File: src/rtl/pipe_pkg.sv
// pipe_pkg: shared state encoding and default widths for pipeline stage registers
package pipe_pkg;
   typedef enum logic [1:0] {
      EMPTY = 2'd0,
      ONE   = 2'd1,
      TWO   = 2'd2
   } state_t;
   localparam int DEF_DATA_W = 64;
   localparam int DEF_CTRL_W = 4;
endpackage

File: src/rtl/pipe_stage_reg.sv
// pipe_stage_reg: valid/ready pipeline stage register with optional two-entry skid buffer
module pipe_stage_reg
   import pipe_pkg::*;
#(
   parameter int DATA_W = DEF_DATA_W,
   parameter int CTRL_W = DEF_CTRL_W,
   parameter bit SKID   = 1'b1
) (
   input  logic              clk,
   input  logic              rst_n,
   input  logic              flush,
   input  logic              in_valid,
   output logic              in_ready,
   input  logic [DATA_W-1:0] in_data,
   input  logic [CTRL_W-1:0] in_ctrl,
   output logic              out_valid,
   input  logic              out_ready,
   output logic [DATA_W-1:0] out_data,
   output logic [CTRL_W-1:0] out_ctrl,
   output logic [1:0]        occupancy
);
   state_t            r_state;
   state_t            w_next;
   logic              r_in_ready;
   logic [DATA_W-1:0] r_head_data;
   logic [DATA_W-1:0] r_skid_data;
   logic [CTRL_W-1:0] r_head_ctrl;
   logic [CTRL_W-1:0] r_skid_ctrl;
   logic              w_in_xfer;
   logic              w_out_xfer;
   logic              w_head_from_in;
   logic              w_head_from_skid;
   logic              w_skid_from_in;

   assign out_valid  = rst_n && (r_state != EMPTY);
   assign in_ready   = rst_n && (SKID ? r_in_ready : (!out_valid || out_ready));
   assign out_data   = out_valid ? r_head_data : '0;
   assign out_ctrl   = out_valid ? r_head_ctrl : '0;
   assign occupancy  = rst_n ? r_state : 2'd0;
   assign w_in_xfer  = in_valid && in_ready;
   assign w_out_xfer = out_valid && out_ready;

   // next state and register load selects; flush overrides everything
   always_comb begin
      w_next           = r_state;
      w_head_from_in   = 1'b0;
      w_head_from_skid = 1'b0;
      w_skid_from_in   = 1'b0;
      case (r_state)
         EMPTY: begin
            w_next         = w_in_xfer ? ONE : EMPTY;
            w_head_from_in = w_in_xfer;
         end
         ONE: begin
            w_head_from_in = w_in_xfer && w_out_xfer;
            w_skid_from_in = w_in_xfer && !w_out_xfer && SKID;
            w_next         = w_skid_from_in ? TWO : (w_out_xfer && !w_in_xfer) ? EMPTY : ONE;
         end
         TWO: begin
            w_head_from_skid = w_out_xfer;
            w_next           = w_out_xfer ? ONE : TWO;
         end
         default: w_next = EMPTY;
      endcase
      if (flush) begin
         w_next           = EMPTY;
         w_head_from_in   = 1'b0;
         w_head_from_skid = 1'b0;
         w_skid_from_in   = 1'b0;
      end
   end

   // state register; in_ready is registered so it never depends on out_ready when skidding
   always_ff @(posedge clk) begin
      if (!rst_n) begin
         r_state    <= EMPTY;
         r_in_ready <= 1'b1;
      end else begin
         r_state    <= w_next;
         r_in_ready <= (w_next != TWO);
      end
   end

   // head and skid payload registers; the skid entry moves to the head as the head drains
   always_ff @(posedge clk) begin
      if (!rst_n) begin
         r_head_data <= '0;
         r_head_ctrl <= '0;
         r_skid_data <= '0;
         r_skid_ctrl <= '0;
      end else begin
         if (w_head_from_in) begin
            r_head_data <= in_data;
            r_head_ctrl <= in_ctrl;
         end else if (w_head_from_skid) begin
            r_head_data <= r_skid_data;
            r_head_ctrl <= r_skid_ctrl;
         end
         if (w_skid_from_in) begin
            r_skid_data <= in_data;
            r_skid_ctrl <= in_ctrl;
         end
      end
   end
endmodule

File: config.mk
export PLATFORM = asap7
export DESIGN_NAME = pipe_stage_reg
export DESIGN_NICKNAME = d
export VERILOG_FILES = /design/src/rtl/pipe_pkg.sv /design/src/rtl/pipe_stage_reg.sv
export SDC_FILE = /design/constraint.sdc
export NUM_CORES = 1
export LEC_CHECK = 0
export BUFFER_PORTS_ARGS = -buffer_cell BUFx2_ASAP7_75t_R
export CAP_MARGIN = 20
export CORE_MARGIN = 1
export CORE_UTILIZATION = 60
export CORNER = BC
export DETAILED_ROUTE_END_ITERATION = 8
export PLACE_DENSITY = 0.87
export SYNTH_ARGS = -nofsm -noshare
export SYNTH_HDL_FRONTEND = slang
export SYNTH_SLANG_ARGS = --single-unit
File: constraint.sdc
# times in ps, capacitances in fF
create_clock -name clk -period 420 [get_ports clk]
set_input_delay 21 -clock clk [delete_from_list [all_inputs] [get_ports clk]]
set_output_delay 21 -clock clk [all_outputs]
set_load 2 [all_outputs]
## Word level (Yosys, flattened, before mapping)

Cells that the tools add are included.

| storage, ports and cells | value |
|---|---|
| output and inout bits | 72 |
| flip-flop bits (word level) | 139 |
| input port bits | 73 |

| cells by class | value |
|---|---|
| muxes and demuxes | 19 |
| reductions and logical operators | 12 |
| equal/unequal tests | 3 |

Operator list:

| kind | count |
|---|---|
| $mux W64 | 3 |
| $mux W4 | 3 |
| $mux W2 | 4 |
| $logic_and A1 B1 Y1 | 7 |
| $mux W1 | 7 |
| $pmux W2 S3 | 1 |
| $reduce_bool A2 Y1 | 2 |
| $eq A2 B1 Y1 const B | 1 |
| $eq A2 B2 Y1 const B | 1 |
| $logic_not A1 Y1 | 2 |
| $logic_not A2 Y1 | 1 |
| $ne A2 B2 Y1 const B | 1 |
| $pmux W1 S2 | 1 |

## Longest topological paths before layout

Gate-level depths: netlist of the first run.

| depth | value |
|---|---|
| depth after elaboration | 9 |
| mapped depth | 9 |
| gate-level depth less buffers | 6 |

## Worst setup path before layout of the first run

Ideal clock, no wire load.

| timing | value |
|---|---|
| path type | flip-flop to flip-flop |
| start point | register r_state[1] |
| end point | register r_head_ctrl[0] |
| cell stages (with the launch flop) | 7 |
| clock period less this slack | 197.7 ps |
| data arrival time | 184.3 ps |
| buffers on the path | 2 |
| path slack | 222.3 ps |
| data required time | 406.7 ps |
| library setup time | 13.3 ps |
| cell sequence | DFFHQNx1 AND5x2 AND3x1 NOR2x1 BUFx6f BUFx3 OAI22x1 |

| between the ends | value |
|---|---|
| word-level cells in the longest chain between the ends | 7 |
| elaborated cells on any way between the ends | 13 |
| classes of those cells | eq/ne: 2; mux: 5; reduce/logical: 6 |

RTL lines:

| what | RTL line | source |
|---|---|---|
| start, declared | pipe_stage_reg.sv:22 | `state_t r_state;` |
| start signal, assigned | pipe_stage_reg.sv:79 | `r_state <= w_next;` |
| $reduce_bool A2 Y1 | pipe_stage_reg.sv:35 | `assign out_valid = rst_n && (r_state != EMPTY);` |
| $logic_and A1 B1 Y1 | pipe_stage_reg.sv:35 |  |
| $logic_and A1 B1 Y1 | pipe_stage_reg.sv:41 | `assign w_out_xfer = out_valid && out_ready;` |
| $logic_and A1 B1 Y1 | pipe_stage_reg.sv:55 | `w_head_from_in = w_in_xfer && w_out_xfer;` |
| $pmux W1 S2 | pipe_stage_reg.sv:49 | `case (r_state)` |
| $mux W1 | pipe_stage_reg.sv:65 | `if (flush) begin` |
| $mux W4 or $reduce_bool A2 Y1 (tied branches) | n/a |  |
| end signal, assigned | pipe_stage_reg.sv:94 | `r_head_ctrl <= in_ctrl;` |
| end signal, assigned | pipe_stage_reg.sv:97 | `r_head_ctrl <= r_skid_ctrl;` |
| end, declared | pipe_stage_reg.sv:27 | `logic [CTRL_W-1:0] r_head_ctrl;` |

Parallel ways exist; a longest one is shown, timed or not.
A chain may end at the register's enable or synchronous reset.

## Worst setup path after layout of the first run

| timing | value |
|---|---|
| start point | register r_state[0] |
| end point | output out_data[38] |

| between the ends | value |
|---|---|
| word-level cells in the longest chain between the ends | 3 |

RTL lines:

| what | RTL line | source |
|---|---|---|
| $reduce_bool A2 Y1 | pipe_stage_reg.sv:35 |  |
| $logic_and A1 B1 Y1 | pipe_stage_reg.sv:35 |  |
| $mux W64 | pipe_stage_reg.sv:37 | `assign out_data = out_valid ? r_head_data : '0;` |
| end, declared | pipe_stage_reg.sv:18 | `output logic [DATA_W-1:0] out_data,` |

No other way between the ends.

==> reports/metrics.yaml, run 1 <==
syn_area_um2: 94.7
fillers: 648
via_count: 7503
grt_pass1_vias: 7387
first_pass_iters: 4
ff2ff_setup_slack_ps: 122
syn2layout_area_growth_pct: 26.0
grt_pass1_wl_um: 3450
finClkSkew_ps: 3.69
pwr-share-clk: 0.476
r2r_cells: 7
pin_count: 145
startpoint: "r_state[0]"
clockBufferDepth: 2
timing.rr.start: "r_state[0]"
end_kind: "output pin"
report.final.hold_viol_count: 0
initial_core_util: 0.609
placementRows: 46
cellLeakagePower_nw: 71.3
htreeDepth: 4
cts_tree: "done"
fin_crit_sh: 0.813
power.internal_w: 0.000980
grt.total_usage: 0.125
clk_latency_ps: 62
setup_violations: 0
cts_root_buf: "BUFx4"
worstHoldEndpoint: "r_skid_data[40]"
syn_nets: 788
fin_setup_tns_ps: 0
diodes: 0
worstMarginPinSlew_ps: 210
cts_buffers: 17
cap_violations: 0
critical_path_class: "flip-flop to output pin"
synthArstFlopShare: 0
synth-seq-area-share: 0.428
detail-route-antenna-nets: 0
finalNetCount: 1035
synth.distinct_cells: 26
rsz0062_at_grt: "false"
cp_max_fo: 45
first_iter_violations: 159
cts_hold_buf: 141
regToRegEndpoint: "r_head_data[7]"
worstHoldStart: "in_data[40]"
viasPerCell: 7.04
postCtsSetupBuffers: 0
instances_no_fill: 1066
synth_area_leaders: "DFFHQNx1, OAI22x1, OA211x2"
worstHoldPathCells: 4
clk_pin_slew_worst_paths_ps: 12
dp_hpwl_um: 1310
slew_viol_final: 0
dp.cells: 894
portBuffers: 144
coreArea_um2: 156
slew_headroom: 0.344
drive_gt1_frac: 0.428
powerDensity_nw_per_um2: 10500
die_x_um: 14.6
crit_arrival_ps: 320
hold_path.class: "input port to flip-flop"
wire_per_inst_um: 2.01
p_sw_w: 0.000274
cp_data_required_time_ps: 399
wl_um: 2150
dieArea_um2: 212
status: "finished, final reports clean"
grt_max_degree: 69
cts.repair.resized: 0
fin_crit_ps: 341
synth_area_leader_cell: "DFFHQNx1"
seqPwrFrac: 0.417
start_kind: "flip-flop"
grt_overflow: 0
max_freq_mhz: 2930
globalplace.congestion: 0.586
multi_input_area_um2: 45.0
swShare: 0.219
pwr-share-comb: 0.106
synth_top_area_frac: 0.428
avgSynthCellArea_um2: 0.133
synth-main-ff-cell: "DFFHQNx1"
drc: 0
peakVddDrop_mv: 3.25
ff_latch_area_um2: 40.5
ys_ff_latch: 139
ys_warn_count: 1
clock-sinks: 139
synthCells: 715
dieHeight_um: 14.6
how the worst max path moves through the flow:
| stage | slack (ps) | depth (start not counted) | endpoint |
|---|---|---|---|
| after detailed placement | 126 | 6 | r_skid_data[45] |
| after CTS | 84 | 5 | out_data[34] |
| final | 79 | 5 | out_data[38] |
| after global placement | 131 | 6 | r_head_data[30] |
| after floorplan | 222 | 6 | r_head_ctrl[0] |
| after global routing | 68 | 5 | out_data[39] |
cell type report:
cell class	count	share of cell area
Clock buffer	31	0.0514
Inverter	72	0.0265
Multi-Input combinational cell	436	0.377
Sequential cell	139	0.340
Tap cell	92	0.0225
Timing Repair Buffer	296	0.184
kinds of logic after synthesis:
group / after synthesis / synth area share
AND/OR/NAND/NOR: 226 / 0.215
AO/OA/AOI/OAI: 210 / 0.258
buffers and inverters: 140 / 0.0993
flip-flops: 139 / 0.428
synthesized netlist by cell type, types with 2 or more instances:
master	number
DFFHQNx1	139
INVx1	71
NAND2x1	70
NOR2x1	70
OA211x2	69
AND3x1	67
AO21x1	67
OAI22x1	65
BUFx2	52
AND2x2	9
BUFx3	7
BUFx12f	5
AO32x1	3
AOI21x1	3
AND4x1	2
BUFx4f	2
BUFx6f	2
NAND2x2	2
OA21x2	2
OR3x1	2
layer usage:
metal	GRT usage	wire length [um]
M2	0.259	691
M3	0.264	1100
M4	0.0406	268
M5	0.0423	89
M6	0	0
M7	0	0
cells in the final DEF (no fill, tap or decap), types with 5 or more instances in the layout:
cell type  instances
INVx1             71
OAI22x1           65
OA211x2           69
BUFx3              8
AND2x2             9
BUFx10            16
AO21x1            66
BUFx2            287
BUFx12             5
NOR2x1            69
DFFHQNx1         139
BUFx4f             5
NAND2x1           69
AND3x1            67
metrics by stage:
step           area (um^2)  utilization  power [W]  hold slack (ps)  setup WS, ps
3_5_place_dp           103        0.662   0.000641             36.8           126
2_1_floorplan         94.7            -   0.000623             26.2           222
5_1_grt                119        0.767    0.00128             1.24          68.1
3_3_place_gp           103        0.662   0.000639             36.6           131
6_report               119        0.767    0.00125             4.95          78.5
4_1_cts                119        0.767    0.00125             2.74          84.0
power groups by stage:
stage	combinational, W	sequential (W)	clock, W
2_1_floorplan	0.0000857	0.000537	0
3_3_place_gp	0.000101	0.000538	0
3_5_place_dp	0.000102	0.000538	0
4_1_cts	0.000131	0.000523	0.000599
5_1_grt	0.000138	0.000523	0.000616
6_report	0.000133	0.000523	0.000598
worst max-delay path, stage by stage (launching register included):
cell and delay, ps:
DFFHQNx1 61, NAND2x2 14, NAND2x2 47, BUFx3 72
NOR2x1 21, BUFx2 21
registers in the layout, summed over array words and instances, names as in the netlist:
name,count
r_head_ctrl,4
r_head_data,64
r_in_ready,1
r_skid_ctrl,4
r_skid_data,64
r_state,2
Power figures use the tool's default switching activity.
==> run 2: changes to the inputs <==
--- a/config.mk
+++ b/config.mk
@@ -8,10 +8,10 @@
 export BUFFER_PORTS_ARGS = -buffer_cell BUFx2_ASAP7_75t_R
 export CAP_MARGIN = 20
 export CORE_MARGIN = 1
-export CORE_UTILIZATION = 60
+export CORE_UTILIZATION = 51
 export CORNER = BC
 export DETAILED_ROUTE_END_ITERATION = 8
-export PLACE_DENSITY = 0.87
+export PLACE_DENSITY = 0.79
 export SYNTH_ARGS = -nofsm -noshare
 export SYNTH_HDL_FRONTEND = slang
 export SYNTH_SLANG_ARGS = --single-unit
==> constraint.sdc (replaced) <==
# times in ps, capacitances in fF
create_clock -name clk -period 290 [get_ports clk]
set_input_delay 14.5 -clock clk [delete_from_list [all_inputs] [get_ports clk]]
set_output_delay 14.5 -clock clk [all_outputs]
set_load 2 [all_outputs]
==> reports/metrics.yaml, run 2 (same netlist as run 1, synthesis figures left out) <==
grt_pass1_wl_um: 3400  # -1.5%
layout_commonest_cell: "BUFx2"
cts_root_buf: "BUFx4"
cp_common_cell: "NAND2x2"
end_kind: "output pin"
portBuffers: 144  # unchanged
pwr-share-comb: 0.108  # +0.002
grt.total_usage: 0.106  # -0.0187
via_count: 7645  # +1.9%
dp_hpwl_um: 1250  # -4.4%
globalplace.congestion: 0.549  # -6.4%
fillers: 902  # +39%
diodes: 0  # unchanged
pwr-share-clk: 0.483  # +0.007
clk_latency_ps: 62  # about the same
max_freq_mhz: 3620
postCtsSetupBuffers: 0  # unchanged
placementRows: 50  # +8.7%
first_iter_violations: 181  # +14%
viasPerCell: 6.62  # -6.0%
detail-route-antenna-nets: 0  # unchanged
cp_data_required_time_ps: 276  # -123 ps
pin_count: 145  # unchanged
clock-sinks: 139  # unchanged
drive_gt1_frac: 0.473  # +0.0449
slew_headroom: 0.503  # +0.159
peakVddDrop_mv: 5.06  # +56%
cts_buffers: 17  # unchanged
cp_slowest_cell: "DFFHQNx2"
fin_crit_sh: 0.952
start_kind: "flip-flop"
setup_violations: 0  # unchanged
grt_max_degree: 70  # +1.4%
wl_um: 2120  # -1.3%
design_area_um2: 127  # +6.0%
power.internal_w: 0.00142  # +45%
critical_path_class: "flip-flop to output pin"
die_x_um: 15.6  # +7.3%
fin_crit_ps: 276
startpoint: "r_state[0]"
largestRegisters: "r_head_data: 64 flops, r_skid_data: 64 flops"
status: "finished, final reports clean"
critical_path.cell_chain: "NAND2x2 > NAND2x2 > BUFx6f > NOR2x1 > BUFx2"
p_sw_w: 0.000433  # +58%
finalNetCount: 1115  # +7.7%
placed_cell_area_um2: 104  # +1.3%
ff_latch_area_um2: 40.5  # about the same
clockBufferDepth: 2  # unchanged
dieHeight_um: 15.6  # +7.3%
cts_tree: "done"
cap_violations: 0  # unchanged
cpPeakStageDelay_ps: 55  # -17 ps
worstHoldStart: "in_data[27]"
wire_per_inst_um: 1.83  # -8.9%
hold_path.class: "input port to flip-flop"
slew_viol_final: 0  # unchanged
swShare: 0.234  # +0.0154
timing.rr.start: "r_state[1]"
powerDensity_nw_per_um2: 14600  # +39%
rsz0062_at_grt: "false"
worstMarginPinSlew_ps: 159  # -50.9 ps
fin_setup_tns_ps: 0  # unchanged
grt_overflow: 0  # unchanged
multi_input_area_um2: 45.0  # unchanged
report.final.hold_viol_count: 0  # unchanged
crit_arrival_ps: 262  # -59 ps
first_pass_iters: 4  # unchanged
seqPwrFrac: 0.409  # -0.008
htreeDepth: 4  # unchanged
cp_max_fo: 69  # +53%
grt_pass1_vias: 7267  # -1.6%
layout_common_cells: "BUFx2, DFFHQNx1, INVx1"
dieArea_um2: 244  # +15%
clk_pin_slew_worst_paths_ps: 14  # +2 ps
coreArea_um2: 183  # +18%
initial_core_util: 0.518  # -0.0911
crit_family: "buffers and inverters"
cp.buffers_inverters: 2  # unchanged
finClkSkew_ps: 3.82  # +0.131 ps
syn2layout_area_growth_pct: 33.6
drc: 0  # unchanged
cellLeakagePower_nw: 77.9  # +9.3%
==> run 2: per-layer routing <==
metal  vias to the layer above  routed length, um  part of all wire  global-route usage
M7                           -                  0                 0                   0
M2                        3986                768              0.36               0.231
M3                         456               1030              0.49               0.215
M6                           0                  0                 0                   0
M5                           0                102             0.048              0.0400
M1                        3099                  -                 -                   -
M4                         104                213              0.10              0.0317
==> run 2: area by class of cell <==
class	count	area share
Multi-Input combinational cell	436	0.355
Sequential cell	139	0.320
Timing Repair Buffer	376	0.223
Clock buffer	25	0.0449
Inverter	72	0.0250
Tap cell	100	0.0230
Clock inverter	7	0.00852
==> run 2: what timing repair did <==
action,in CTS,in global routing
hold buffers,189,23
hold endpoints to repair,139,16
endpoints found under the setup margin,0,15
resized for setup,0,1
==> run 2: stage by stage <==
stage | util | total power [W] | instances | hold slack (ps) | setup WS, ps
after floorplan | - | 0.000902 | 715 | 19.7 | 92.3
after global placement | 0.570 | 0.000931 | 911 | 32.6 | 47.6
after detailed placement | 0.570 | 0.000931 | 911 | 32.7 | 43.6
after CTS | 0.682 | 0.00185 | 1132 | -25.9 | 26.4
after global routing | 0.692 | 0.00189 | 1155 | -0.0377 | 4.38
final | 0.692 | 0.00185 | 1155 | 2.35 | 14.0
==> run 2: worst min-delay path: stages <==
cell and delay, ps:
BUFx2 10, BUFx2 13, INVx1 5, AND3x1 16, AO21x1 12, OAI22x1 6
==> run 2: final timing paths <==
kind         cells after the start              end  slack (ps)
max reg2reg                      7  r_skid_data[15]          32
max                              5      out_ctrl[1]          14
min                              6  r_head_data[27]           2
min reg2reg                      1  r_head_data[58]          37
==> run 2: power by group through the flow <==
stage	Clock [W]	Combinational [W]	Sequential (W)
after floorplan	0	0.000124	0.000778
final	0.000895	0.000199	0.000757
after global routing	0.000923	0.000208	0.000757
after detailed placement	0	0.000152	0.000780
after CTS	0.000899	0.000193	0.000757
after global placement	0	0.000151	0.000780
==> run 3: changes to the inputs <==
--- a/config.mk
+++ b/config.mk
@@ -5,13 +5,17 @@
 export SDC_FILE = /design/constraint.sdc
 export NUM_CORES = 1
 export LEC_CHECK = 0
+export ABC_AREA = 1
 export BUFFER_PORTS_ARGS = -buffer_cell BUFx2_ASAP7_75t_R
 export CAP_MARGIN = 20
+export CELL_PAD_IN_SITES_DETAIL_PLACEMENT = 2
+export CELL_PAD_IN_SITES_GLOBAL_PLACEMENT = 2
 export CORE_MARGIN = 1
-export CORE_UTILIZATION = 51
+export CORE_UTILIZATION = 34
 export CORNER = BC
 export DETAILED_ROUTE_END_ITERATION = 8
-export PLACE_DENSITY = 0.79
+export GPL_ROUTABILITY_DRIVEN = 0
+export PLACE_DENSITY = 0.78
 export SYNTH_ARGS = -nofsm -noshare
 export SYNTH_HDL_FRONTEND = slang
 export SYNTH_SLANG_ARGS = --single-unit
==> reports/metrics.yaml, run 3 <==
wire_per_inst_um: 2.11  # +15%
report.final.hold_viol_count: 0  # unchanged
yosys.area_share.simple: 0.292  # +0.0778
synth-main-ff-cell: "DFFHQNx1"
fin_crit_sh: 0.916  # -0.0354
synth_comb_area_leader: "simple AND/OR/NAND/NOR gates"
ys_warn_count: 1  # unchanged
start_kind: "flip-flop"
critical_path_class: "flip-flop to output pin"
slew_headroom: 0.0194  # -0.483
drc: 0  # unchanged
fin_setup_tns_ps: 0  # unchanged
ys_ff_latch: 139  # unchanged
dp.cells: 1168  # +28%
max_freq_mhz: 3760  # +3.9%
r2r_cells: 8  # +1
syn_area_um2: 120  # +27%
holdWs_ps: 2.75  # +0.394 ps
synth_area_leader_cell: "DFFHQNx1"
detail-route-antenna-nets: 0  # unchanged
finalNetCount: 1347  # +21%
drive_gt1_frac: 0.402  # -0.0713
synthAdderAreaFrac: 0  # unchanged
initial_core_util: 0.345  # -0.173
cp_max_fo: 68  # -1.4%
fillers: 2267  # +150%
clk_pin_slew_worst_paths_ps: 12  # -2 ps
clock-sinks: 139  # unchanged
layout_commonest_cell: "BUFx2"
syn_nets: 1003  # +27%
cap_violations: 0  # unchanged
yosys.area_share.xor_xnor: 0  # unchanged
placementRows: 69  # +38%
fin_util: 0.445  # -0.247
layout_common_cells: "BUFx2, AOI21x1, INVx1"
grt.total_usage: 0.0873  # -0.0188
synth_top_area_frac: 0.337  # -0.0910
crit_arrival_ps: 251  # -10 ps
worst_slack_ps: 24.2  # +10.3 ps
instances_no_fill: 1425  # +23%
largestRegisters: "r_head_data: 64 flops, r_skid_data: 64 flops"
synth.distinct_cells: 20  # -23%
dieArea_um2: 433  # +77%
worstHoldPathCells: 4  # -2
syn2layout_area_growth_pct: 29.1
powerDensity_nw_per_um2: 12100  # -17%
grt_max_degree: 81  # +16%
synthArstFlopShare: 0  # unchanged
peakVddDrop_mv: 4.65  # -8.2%
synth_compound_area_frac: 0.265  # +0.00664
worstHoldStart: "rst_n"
viasPerCell: 6.32  # -4.6%
via_count: 8999  # +18%
place_ws_ps: 55.8  # +12.2 ps
first_iter_violations: 158  # -13%
synthCells: 930  # +30%
htreeDepth: 4  # unchanged
ff2ff_setup_slack_ps: 40  # +8 ps
dieHeight_um: 20.8  # +33%
cts_root_buf: "BUFx4"
clk_latency_ps: 64  # +2 ps
portBuffers: 144  # unchanged
hold_path.class: "input port to flip-flop"
grt_pass1_vias: 9633  # +33%
status: "finished, final reports clean"
coreArea_um2: 349  # +91%
worstMarginPinSlew_ps: 314  # +155 ps
worstHoldEndpoint: "r_head_data[30]"
dp_hpwl_um: 1760  # +40%
timing.rr.start: "r_state[1]"
fin_crit_ps: 266  # -10.3 ps
finClkSkew_ps: 3.86  # +0.0405 ps
wl_um: 3010  # +42%
grt_pass1_wl_um: 4880  # +44%
end_kind: "output pin"
slew_viol_final: 0  # unchanged
cts_buffers: 17  # unchanged
diodes: 0  # unchanged
first_pass_iters: 4  # unchanged
grt_overflow: 0  # unchanged
cts_tree: "done"
clockBufferDepth: 2  # unchanged
synth_area_leaders: "DFFHQNx1, NAND3x1, AOI21x1"
cp_data_required_time_ps: 276  # about the same
cellLeakagePower_nw: 98.7  # +27%
regToRegEndpoint: "r_head_data[54]"
synth-seq-area-share: 0.337  # -0.0910
synth_commonest_cells: "AOI21x1, INVx1, DFFHQNx1"
rsz0062_at_grt: "false"
avgSynthCellArea_um2: 0.129  # -2.4%
pin_count: 145  # unchanged
die_x_um: 20.8  # +33%
setup_violations: 0  # unchanged
## run 3: cell types whose count changed after synthesis, sizes merged, moves of 65 or more
cell and delta:
AND3 -65, AO21 -67, AOI21 +138, INV +71
NAND3 +133, OA21 +68, OA211 -69, OAI21 +71
OAI22 -65
## run 3: cell type report
| class | instances | area [um^2] | area share |
|---|---|---|---|
| timing repair buffer | 405 | 31.2 | 0.201 |
| inverter | 143 | 6.31 | 0.0406 |
| sequential | 139 | 40.5 | 0.261 |
| tap | 138 | 4.02 | 0.0259 |
| clock buffer | 23 | 4.99 | 0.0321 |
| clock inverter | 9 | 1.04 | 0.00666 |
| multi-input combinational | 568 | 67.2 | 0.433 |
## run 3: stage by stage
step | total power [W] | instance area (um^2)
after detailed placement | 0.00101 | 133
after floorplan | 0.000963 | 120
after global placement | 0.00101 | 133
after global routing | 0.00193 | 155
after CTS | 0.00189 | 155
final | 0.00188 | 155
## run 3: what timing repair did
item | CTS | global route
hold endpoints to repair | 139 | 0
hold buffers | 225 | 0
resized for setup | 0 | 3
endpoints found under the setup margin | 0 | 31
setup buffers | 0 | 0
## run 3: power by group
group / switching [W] / internal, W
clock: 0.000338 / 0.000504
combinational: 0.000150 / 0.000118
sequential: 0.0000183 / 0.000754
## run 3: how the worst max path moves through the flow
| stage | slack, ps | end | cells past startpoint | start |
|---|---|---|---|---|
| after floorplan | 71 | r_head_ctrl[0] | 10 | r_state[0] |
| after global placement | 58 | r_head_data[63] | 9 | r_state[1] |
| after detailed placement | 56 | r_head_data[58] | 9 | r_state[1] |
| after CTS | 15 | out_data[46] | 5 | r_state[0] |
| after global routing | 4 | out_data[46] | 5 | r_state[0] |
| final | 24 | out_data[46] | 5 | r_state[1] |
## run 3: critical path: stages (launching register included)
cell and delay (ps):
DFFHQNx1 51, INVx2 19, OAI21x1 18, BUFx10 33, NOR2x1 20, BUFx2 20
## run 3: cells by family after synthesis
logic type / count (synthesis)
flip-flops: 139
AO/OA/AOI/OAI: 282
AND/OR/NAND/NOR: 286
buffers and inverters: 223
## run 3: metal layers
metal | GRT usage | wire length, um | vias to the layer above | part of all wire
M1 | - | - | 3689 | -
M2 | 0.181 | 1160 | 4947 | 0.38
M3 | 0.198 | 1610 | 272 | 0.54
M4 | 0.0201 | 151 | 91 | 0.050
M5 | 0.0206 | 88 | 0 | 0.029
M6 | 0 | 0 | 0 | 0
M7 | 0 | 0 | - | 0
